## src/rtl/out_port_bcd.sv

```systemverilog
// Memory-mapped output port with a sequential double-dabble binary-to-BCD converter.
// Optional build macro OUT_PORT_BCD_SAT_EN: values above 16 bits saturate to 65535 instead of truncating.
module out_port_bcd #(
  parameter logic [5:0] PORT_ADDR = 6'b100000,
  parameter int         NBITS     = 16
) (
  input  logic        clock,
  input  logic        reset,
  input  logic [31:0] mem_addr,
  input  logic [31:0] mem_datain,
  input  logic        mem_we,
  output logic [31:0] port_out,
  output logic [19:0] bcd,
  output logic        bcd_valid,
  output logic        busy
);

  localparam int NDIG = 5;
  localparam int BW   = 4 * NDIG;
  localparam int CW   = $clog2(NBITS);

  localparam logic [0:0] IDLE = 1'b0;
  localparam logic [0:0] CONV = 1'b1;

  logic [0:0]       state_q, state_d;
  logic [31:0]      port_out_q, port_out_d;
  logic [BW-1:0]    bcd_q, bcd_d;
  logic             bcd_valid_q, bcd_valid_d;
  logic [BW-1:0]    work_q, work_d;
  logic [NBITS-1:0] op_q, op_d;
  logic [CW-1:0]    cnt_q, cnt_d;

  logic             write_hit;
  logic [NBITS-1:0] operand;
  logic [BW-1:0]    work_adj;
  logic [BW-1:0]    work_shifted;

  assign write_hit = mem_we && (mem_addr[7:2] == PORT_ADDR);

`ifdef OUT_PORT_BCD_SAT_EN
  assign operand = (|mem_datain[31:NBITS]) ? {NBITS{1'b1}} : mem_datain[NBITS-1:0];
`else
  assign operand = mem_datain[NBITS-1:0];
`endif

  // Only the word-address field selects the port; the remaining address bits are don't-care.
  logic unused_bits;
  assign unused_bits = ^{mem_addr[31:8], mem_addr[1:0], mem_datain[31:NBITS]};

  always_comb begin
    for (int i = 0; i < NDIG; i++) begin
      work_adj[4*i +: 4] = (work_q[4*i +: 4] >= 4'd5) ? work_q[4*i +: 4] + 4'd3
                                                      : work_q[4*i +: 4];
    end
  end

  assign work_shifted = {work_adj[BW-2:0], op_q[NBITS-1]};

  always_comb begin
    // NOTE: every next-state signal gets a hold default first, so no path leaves it unassigned and no latch is inferred.
    state_d     = state_q;
    port_out_d  = port_out_q;
    bcd_d       = bcd_q;
    bcd_valid_d = bcd_valid_q;
    work_d      = work_q;
    op_d        = op_q;
    cnt_d       = cnt_q;

    // A store restarts the engine and takes priority over finishing an older conversion.
    if (write_hit) begin
      port_out_d  = mem_datain;
      op_d        = operand;
      work_d      = '0;
      cnt_d       = '0;
      state_d     = CONV;
      bcd_valid_d = 1'b0;
    end else if (state_q == CONV) begin
      work_d = work_shifted;
      op_d   = {op_q[NBITS-2:0], 1'b0};
      cnt_d  = cnt_q + 1'b1;
      if (cnt_q == CW'(NBITS - 1)) begin
        bcd_d       = work_shifted;
        bcd_valid_d = 1'b1;
        state_d     = IDLE;
        cnt_d       = '0;
      end
    end
  end

  always_ff @(posedge clock or posedge reset) begin
    if (reset) begin
      state_q     <= IDLE;
      port_out_q  <= '0;
      bcd_q       <= '0;
      bcd_valid_q <= 1'b1;
      work_q      <= '0;
      op_q        <= '0;
      cnt_q       <= '0;
    end else begin
      // NOTE: non-blocking assignments so every flop samples the pre-edge values of the others.
      state_q     <= state_d;
      port_out_q  <= port_out_d;
      bcd_q       <= bcd_d;
      bcd_valid_q <= bcd_valid_d;
      work_q      <= work_d;
      op_q        <= op_d;
      cnt_q       <= cnt_d;
    end
  end

  assign port_out  = port_out_q;
  assign bcd       = bcd_q;
  assign bcd_valid = bcd_valid_q;
  assign busy      = (state_q == CONV);

endmodule

```

## config.mk

```make
export PLATFORM = ihp-sg13g2
export DESIGN_NAME = out_port_bcd
export DESIGN_NICKNAME = d
export VERILOG_FILES = /design/src/rtl/out_port_bcd.sv
export SDC_FILE = /design/constraint.sdc
export NUM_CORES = 1
export LEC_CHECK = 0
export ABC_AREA = 1
export ABC_CLOCK_PERIOD_IN_PS = 2250
export BUFFER_PORTS_ARGS = -buffer_cell sg13g2_buf_2
export CAP_MARGIN = 0
export CELL_PAD_IN_SITES_DETAIL_PLACEMENT = 1
export CELL_PAD_IN_SITES_GLOBAL_PLACEMENT = 2
export CORE_MARGIN = 24
export CORE_UTILIZATION = 31
export CTS_CLUSTER_DIAMETER = 60
export DETAILED_ROUTE_END_ITERATION = 8
export PLACE_DENSITY = 0.81
export SETUP_SLACK_MARGIN = 0.4
export SLEW_MARGIN = 5
export SYNTH_ARGS = -nofsm -noshare
export SYNTH_HDL_FRONTEND = slang
export SYNTH_SLANG_ARGS = --single-unit
export TNS_END_PERCENT = 50
```

## constraint.sdc

```tcl
create_clock -name clock -period 2.25 [get_ports clock]
set_clock_uncertainty 0.2 [all_clocks]
set_input_delay 0.45 -clock clock [delete_from_list [all_inputs] [get_ports clock]]
set_output_delay 0.45 -clock clock [all_outputs]
set_load 0.02 [all_outputs]
```

==> reports/qor.yml, run 1 <==
yosys:
  syn_area_mm2: 0.00746
  syn_avg_cell_area_um2: 17.9
  yosysTopAreaCell: "dfrbpq_1"
  synth-main-ff-cell: "dfrbpq_1"
  synth.area.top_cells: "dfrbpq_1, nand2_1, o21ai_1"
  yosys.area_share.simple: 0.193
  netlist.area_leader.share: 0.618
  synth_compound_area_frac: 0.0754
  yosys_warnings: 1
  syn_inst: 417
  synth_xor_area_frac: 0.00973
  synth_most_common_cell: "nand2_1"
  synth_nets: 484
  synth_comb_area_leader: "simple AND/OR/NAND/NOR gates"
  synth_mux_area_frac: 0.0389
  synthTopCellsByCount: "nand2_1, dfrbpq_1, o21ai_1"
  synth_seq_cells: 94
  ys_seq_area_frac: 0.618
  synth_cell_types: 20
pwr:
  max-vdd-ir-drop_mv: 33.0
  finalPower_mw: 5.99
  powerDensity_mw_per_mm2: 657
  p_leak_nw: 902
timing:
  min_period_ps: 1640
  rsz0062_at_grt: "false"
  hold_slack_ps: 86.7
  relSlewSlack: 0.833
  period_share: 0.730
  worst_slew_pin_slew_ps: 419
  drv_fanout: 1
  maxSlewViolCount: 0
  finalSetupViolations: 0
  tns_ps: 0
  finalHoldViolations: 0
  max_freq_mhz: 609
die:
  io_pins: 121
  coreArea_mm2: 0.0234
  die-area_mm2: 0.0412
  start_util: 0.318
  taps: 0
  dieHeight_um: 203
  num_rows: 40
  die_w_um: 203
detailed_routing:
  wl_mm: 15.6
  first_pass_iters: 4
  wire_per_inst_um: 28.1
  num_vias: 3242
  drt_iter0_drc: 142
  drc: 0
  ant_nets: 0
  vias_per_cell: 5.85
clock_network:
  clock_tree.root_cell: "buf_8"
  post-cts-setup-buffer-count: 0
  clkSlewWorstSetupHoldPaths_ps: 30
  cts_tree: "built"
  cts_resized: 0
  ctsHoldBuffers: 0
  h-tree-depth: 4
  numCtsBuffers: 17
  clockBufferDepth: 2
  clock-sinks: 94
  insertion_delay_ps: 300
global_routing:
  grt_pass1_wl_mm: 24.2
  grt_max_degree: 17
  overflow: 0
  grt_antenna_before_repair: 0
  grt_pass1_vias: 3557
  grt_usage: 0.0517
placed_design:
  dp.cells: 535
  portBuffers: 94
  place_congestion: 0.533
  dp_hpwl_mm: 12.3
setup_path:
  required_ps: 2210
  arrival_ps: 1610
  cp-end-kind: "register"
  startpoint_type: "register"
  path_class: "reg2reg"
  crit_fanout: 8
run_status:
  violations: "max-fanout violations"
  outcome: "finished, violations left"
layout:
  syn_to_final_growth_pct: 22.3
  final_nets: 621
  drive_gt1_frac: 0.224
  antennaDiodeCount: 0
  final_cells: 554
job:
  maxCapViolCount: 0
min_path:
  min_path_type: "reg2reg"
[cell families (layout without fill, tap and decap cells)]
kind of cell	after synthesis	in the layout
flip-flops	94	94
XOR/XNOR	5	5
AO/OA/AOI/OAI	62	62
multiplexers	16	16
AND/OR/NAND/NOR	182	182
buffers and inverters	58	195
[registers in the layout (all words and copies together), names as in the netlist]
name and flops:
work_q 20, bcd_valid 1, bcd 20, cnt_q 4
busy 1, op_q 16, port_out 32
[routing by layer]
| layer | routed length, um | GRT usage |
|---|---|---|
| Metal5 | 0 | 0 |
| Metal4 | 180 | 0 |
| Metal3 | 6730 | 0.0802 |
| Metal2 | 8660 | 0.132 |
[final cells by class]
cell class / instances / area [um^2]
Clock buffer: 17 / 749
Multi-Input combinational cell: 265 / 2370
Timing Repair Buffer: 135 / 1160
Sequential cell: 94 / 4600
Clock inverter: 2 / 10.9
Inverter: 41 / 232
Fill cell: 1624 / 14300
[report_power, final]
part           switching [mW]  internal (mW)  total, mW
logic                   0.767          0.453       1.22
clock network           0.506           1.07       1.57
registers               0.210           2.99       3.20
total                    1.48           4.51       5.99
[per-stage QoR]
step / cell area [um^2] / util / setup WS, ps
final: 9120 / 0.389 / 607
after global routing: 9120 / 0.389 / 436
after CTS: 9120 / 0.389 / 574
after detailed placement: 8360 / 0.357 / 402
after global placement: 8360 / 0.357 / 437
after floorplan: 7460 / - / 571
[placed cells by master (no fill, tap or decap), types with 3 or more instances in the layout]
cell type,count
a21oi_1,7
buf_1,37
buf_16,16
buf_2,98
dfrbpq_1,94
inv_1,40
mux2_1,16
nand2_1,127
nand3_1,43
nor2_2,3
nor3_1,3
o21ai_1,55
xnor2_1,5
[worst max-delay path, cell delays in order, from the launching register on]
cell	delay [ps]
dfrbpq_1	280
inv_1	150
nor2_2	110
nand3_1	380
buf_1	170
buf_2	120
o21ai_1	100
[worst paths after layout]
| kind | startpoint | end | slack, ps | cells past startpoint |
|---|---|---|---|---|
| worst min-delay path | bcd[9] | bcd[9] | 90 | 2 |
| worst max-delay path | busy | bcd[4] | 610 | 6 |
| worst max register to register | busy | bcd[4] | 610 | 6 |
| min in group asynchronous | reset | port_out[10] | 210 | 2 |
| max in group asynchronous | reset | port_out[16] | 1090 | 4 |
| worst min register to register | bcd[9] | bcd[9] | 90 | 2 |
(Power assumes the default switching activity.)
==> run 2: changes to the inputs <==
--- a/config.mk
+++ b/config.mk
@@ -6,7 +6,7 @@
 export NUM_CORES = 1
 export LEC_CHECK = 0
 export ABC_AREA = 1
-export ABC_CLOCK_PERIOD_IN_PS = 2250
+export ABC_CLOCK_PERIOD_IN_PS = 1400
 export BUFFER_PORTS_ARGS = -buffer_cell sg13g2_buf_2
 export CAP_MARGIN = 0
 export CELL_PAD_IN_SITES_DETAIL_PLACEMENT = 1
==> constraint.sdc (replaced) <==
create_clock -name clock -period 1.4 [get_ports clock]
set_clock_uncertainty 0.2 [all_clocks]
set_input_delay 0.28 -clock clock [delete_from_list [all_inputs] [get_ports clock]]
set_output_delay 0.28 -clock clock [all_outputs]
set_load 0.02 [all_outputs]
==> run 2 against run 1 <==
  * The flow still finishes with violations (max-fanout violations)
  * Largest power group unchanged
  * Wire length grew 17%
  * Worst hold slack lost 0.98 ps
  * Critical endpoint is now cnt_q[3]
  * Critical path type unchanged
  * Fmax grew 29%
  * Count of clock-buffer cells in the layout is the same
==> reports/qor.yml, run 2 (same netlist as run 1, synthesis figures left out) <==
run_status:
  outcome: "finished, violations left"
  violations: "max-fanout violations"
die:
  num_rows: 40
  taps: 0
  die_w_um: 203
  io_pins: 121
  coreArea_mm2: 0.0234
  dieHeight_um: 203
  start_util: 0.318
  die-area_mm2: 0.0412
clock_network:
  numCtsBuffers: 17
  clock_tree.root_cell: "buf_8"
  clock-sinks: 94
  clkSlewWorstSetupHoldPaths_ps: 30
  insertion_delay_ps: 300
  cts_tree: "built"
  h-tree-depth: 4
  clockBufferDepth: 2
timing:
  period_share: 0.908
  worst_slew_pin_slew_ps: 247
  rsz0062_at_grt: "true"
  drv_fanout: 1
  hold_slack_ps: 85.7
  min_period_ps: 1270
  finalSetupViolations: 0
  maxSlewViolCount: 0
  finalHoldViolations: 0
  relSlewSlack: 0.901
  max_freq_mhz: 787
pwr:
  max-vdd-ir-drop_mv: 11.7
  powerDensity_mw_per_mm2: 964
  p_leak_nw: 798
setup_path:
  max_stage_delay_ps: 190
  arrival_ps: 1250
  crit_fanout: 2
  required_ps: 1380
  worst_path_max_delay_cell: "dfrbpq_2"
  cp.buffers_inverters: 5
  path_class: "reg2reg"
  startpoint_type: "register"
  critical-path-top-delay-family: "buffers and inverters"
  cp_common_cell: "buf_1"
  cp-end-kind: "register"
  crit_chain: "nand3_1, buf_1, buf_1, buf_1, buf_2, buf_2, o21ai_1, and3_1"
detailed_routing:
  vias_per_cell: 5.46
  num_vias: 3568
  drt_iter0_drc: 121
  drc: 0
  wl_mm: 18.2
  ant_nets: 0
  wire_per_inst_um: 27.9
  first_pass_iters: 4
placed_design:
  portBuffers: 94
  place_congestion: 0.542
  place_area_mm2: 0.00870
  dp_hpwl_mm: 12.4
  dp.cells: 546
layout:
  antennaDiodeCount: 0
  syn_to_final_growth_pct: 56.2
  largest_reg_flops: 32
  final_nets: 720
  finalCoreUtilization: 0.497
  mostFrequentLayoutCell: "buf_2"
  fillCellCount: 1499
  final_cells: 653
  drive_gt1_frac: 0.429
  final_cell_mix: "buf_2, nand2_1, buf_1"
  postLayoutCellArea_mm2: 0.0116
job:
  maxCapViolCount: 0
global_routing:
  grt_pass1_vias: 3990
  grt_usage: 0.0585
  grt_pass1_wl_mm: 27.2
  overflow: 0
  grt_antenna_before_repair: 0
  grt_max_degree: 17
min_path:
  min_path_type: "in2async"
run 2: changes by cell type in the layout (fill, tap and decap cells not counted), sizes merged:
cell	delta
dlygate4sd3	+32
buf	+67
run 2: worst register-to-register path, delay by kind of cell, from the launching register on:
family	cells	stage delay [ps]
buffers and inverters	5	410
and+or+nand+nor	2	270
DFF	1	190
AOI/OAI and AO/OA	1	100
run 2: layout make-up:
class / instances / area [um^2] / area share
clock buffers: 17 / 749 / 0.0643
clock inverters: 2 / 10.9 / 0.000935
flip-flops and latches: 94 / 4690 / 0.403
inverters: 41 / 267 / 0.0229
repair buffers: 234 / 3340 / 0.287
multi-input cells: 265 / 2590 / 0.222
run 2: report_power, final:
group	total (mW)	switching (mW)	internal, mW
clock	2.53	0.817	1.72
sequential	5.34	0.445	4.90
combinational	3.35	1.54	1.81
run 2: per-stage QoR:
| stage | total power, mW | setup TNS [ps] | setup slack [ps] |
|---|---|---|---|
| after CTS | 10.6 | 0 | 248 |
| after detailed placement | 7.27 | -7.48 | -5.46 |
| final | 11.2 | 0 | 129 |
| after global placement | 7.16 | 0 | 25.3 |
| after global routing | 11.7 | 0 | 76.8 |
| after floorplan | 6.41 | 0 | 238 |
run 2: timing repair:
item / in CTS / in global routing
pin swaps: 19 / 14
hold endpoints to repair: 41 / 0
cloned: 0 / 0
resized for setup: 122 / 80
setup buffers: 31 / 25
hold buffers: 32 / 0
endpoints found under the setup margin: 136 / 146
run 2: final timing paths:
kind	start	end	slack (ps)	cells after the start
max	cnt_q[1]	cnt_q[3]	130	8
min	reset	bcd[16]	90	3
max reg2reg	cnt_q[1]	cnt_q[3]	130	8
min reg2reg	bcd[3]	bcd[3]	100	2
max in group asynchronous	reset	port_out[0]	600	4
min in group clock	bcd[3]	bcd[3]	100	2
run 2: routing by layer:
layer | up-vias | wire length, um | GRT usage
Metal1 | 1909 | - | -
Metal4 | 0 | 87 | 0.000424
Metal5 | - | 0 | 0
Metal2 | 1638 | 10700 | 0.152
Metal3 | 21 | 7490 | 0.0887
==> run 3: changes to the inputs <==
--- a/config.mk
+++ b/config.mk
@@ -6,16 +6,16 @@
 export NUM_CORES = 1
 export LEC_CHECK = 0
 export ABC_AREA = 1
-export ABC_CLOCK_PERIOD_IN_PS = 1400
+export ABC_CLOCK_PERIOD_IN_PS = 1200
 export BUFFER_PORTS_ARGS = -buffer_cell sg13g2_buf_2
 export CAP_MARGIN = 0
 export CELL_PAD_IN_SITES_DETAIL_PLACEMENT = 1
 export CELL_PAD_IN_SITES_GLOBAL_PLACEMENT = 2
 export CORE_MARGIN = 24
-export CORE_UTILIZATION = 31
+export CORE_UTILIZATION = 35
 export CTS_CLUSTER_DIAMETER = 60
 export DETAILED_ROUTE_END_ITERATION = 8
-export PLACE_DENSITY = 0.81
+export PLACE_DENSITY = 0.86
 export SETUP_SLACK_MARGIN = 0.4
 export SLEW_MARGIN = 5
 export SYNTH_ARGS = -nofsm -noshare
==> constraint.sdc (replaced) <==
create_clock -name clock -period 1.2 [get_ports clock]
set_clock_uncertainty 0.2 [all_clocks]
set_input_delay 0.24 -clock clock [delete_from_list [all_inputs] [get_ports clock]]
set_output_delay 0.24 -clock clock [all_outputs]
set_load 0.02 [all_outputs]
==> run 3 against run 2 <==
  * The run ends with negative hold slack, max-fanout violations, negative setup slack unresolved
  * Non-clock buffer count shrank 7
  * Count of clock-buffer cells in the layout is the same
  * Critical path depth is the same
  * Sequential share of layout area shrank 3.0 points
  * Fmax shrank 2.1%
  * Sequential cell count is the same
  * Largest cell class unchanged
  * Total power grew 22%
  * Register-to-register slack lost 230 ps
  * Worst hold slack lost 170 ps
  * Critical endpoint is now bcd[0]
  * Sequential power grew 18%
  * Wire length grew 9.8%
  * Cell count shrank 1.1%
==> reports/qor.yml, run 3 (same netlist as run 1, synthesis figures left out) <==
die:
  io_pins: 121
  taps: 0
  coreArea_mm2: 0.0204
  num_rows: 37
  die_w_um: 194
  dieHeight_um: 194
  die-area_mm2: 0.0376
  start_util: 0.365
pwr:
  max-vdd-ir-drop_mv: 43.2
  p_leak_nw: 585
  finalPower_mw: 13.7
  pwr-share-clk: 0.216
  powerDensity_mw_per_mm2: 1090
  p_comb_frac: 0.326
  p_sw_frac: 0.255
  pwr-share-seq: 0.458
  intPower_mw: 10.2
  power.switching_mw: 3.50
layout:
  drive_gt1_frac: 0.523
  multi_input_area_mm2: 0.00271
  final_cells: 646
  final_nets: 713
  finalCoreUtilization: 0.618
  largest_reg_flops: 32
  seq_area_mm2: 0.00470
  fillCellCount: 1154
  mostFrequentLayoutCell: "nand2_2"
  syn_to_final_growth_pct: 69.2
  antennaDiodeCount: 0
  final_cell_mix: "nand2_2, buf_8, buf_2"
clock_network:
  clkSlewWorstSetupHoldPaths_ps: 30
  cts_tree: "built"
  numCtsBuffers: 17
  clock-sinks: 94
  clock_tree.root_cell: "buf_8"
  h-tree-depth: 4
  insertion_delay_ps: 300
  clockBufferDepth: 2
global_routing:
  grt_max_degree: 17
  grt_pass1_wl_mm: 26.8
  grt_usage: 0.0638
  overflow: 0
  grt_antenna_before_repair: 0
  grt_pass1_vias: 3869
timing:
  relSlewSlack: 0.923
  period_share: 1.08
  max_freq_mhz: 770
  rsz0062_at_grt: "true"
  fin_ws_ps: -97.9
  finalSetupViolations: 23
  finalHoldViolations: 27
  hold_slack_ps: -81.5
  min_period_ps: 1300
  worst_slew_pin_slew_ps: 193
  drv_fanout: 1
  maxSlewViolCount: 0
job:
  maxCapViolCount: 0
detailed_routing:
  ant_nets: 0
  drt_iter0_drc: 185
  drc: 0
  metal4_length_um: 385
  wire_per_inst_um: 31.0
  wl_metal3_mm: 7.18
  wl_metal2_mm: 12.5
  num_vias: 3700
  first_pass_iters: 4
  top_layer: "Metal4"
  wl_mm: 20.0
  vias_per_cell: 5.73
setup_path:
  max_stage_delay_ps: 210
  arrival_ps: 1260
  crit_fanout: 3
  crit_chain: "nand3_1, nor2_2, buf_2, nand2_2, nor2_2, buf_8, nand2_2, o21ai_1"
  cp-end-kind: "register"
  required_ps: 1160
  startpoint_type: "register"
  path_class: "reg2reg"
  worst_path_max_delay_cell: "dfrbpq_2"
run_status:
  violations: "negative hold slack, max-fanout violations, negative setup slack"
  outcome: "finished, violations left"
min_path:
  min_path_type: "in2reg"
placed_design:
  dp.cells: 554
  place_congestion: 0.501
  dp_hpwl_mm: 12.4
  portBuffers: 94
-- run 3: cell types whose count changed in the layout (fill, tap and decap cells not counted), sizes merged --
cell / change
buf: +6
dlygate4sd2: +1
dlygate4sd3: -14
-- run 3: final cells by class --
class                      instances  share of cell area
inverter                          41              0.0236
multi-input combinational        265               0.215
sequential                        94               0.372
clock buffer                      17              0.0594
timing repair buffer             227               0.329
clock inverter                     2            0.000863
-- run 3: worst paths after layout --
kind                       depth (start not counted)      endpoint      startpoint  slack [ps]
max                                                8        bcd[0]        cnt_q[2]        -100
min                                                3  port_out[10]  mem_datain[10]         -80
max reg2reg                                        8        bcd[0]        cnt_q[2]        -100
min reg2reg                                        2       bcd[11]         bcd[11]         100
max in group asynchronous                          4        bcd[9]           reset         480
min in group asynchronous                          3  port_out[29]           reset          80
-- run 3: power by group through the flow --
stage	logic, mW	registers, mW	clock network (mW)
4_1_cts	3.24	6.08	2.99
3_3_place_gp	2.44	5.99	0
3_5_place_dp	2.55	6.03	0
5_1_grt	4.80	6.35	3.13
2_1_floorplan	1.28	6.20	0
6_report	4.46	6.28	2.96
-- run 3: metrics by stage --
stage | cell area, um^2 | setup WS [ps] | setup TNS, ps
finish | 12600 | -97.9 | -1300
global route | 12600 | -170 | -3030
CTS | 10700 | 27.4 | 0
detailed placement | 8760 | -156 | -7670
global placement | 8760 | -127 | -6590
floorplan | 7490 | 77.9 | 0
-- run 3: repair_timing --
action,in CTS,in global routing
setup endpoints to repair,148,149
setup buffers,37,17
hold endpoints to repair,49,32
hold buffers,17,2
pin swaps,10,30
gates resized for setup,94,214
-- run 3: critical path, delay by kind of cell, from the launching register on --
kind / cells / cell delay, ps
and+or+nand+nor: 5 / 500
buffers and inverters: 2 / 220
DFF: 1 / 210
AOI/OAI and AO/OA: 1 / 40
-- run 3: routing by layer --
layer   GRT usage  up-vias
Metal3     0.0920       59
Metal1          -     1891
Metal5          0        -
Metal4          0        0
Metal2      0.173     1750
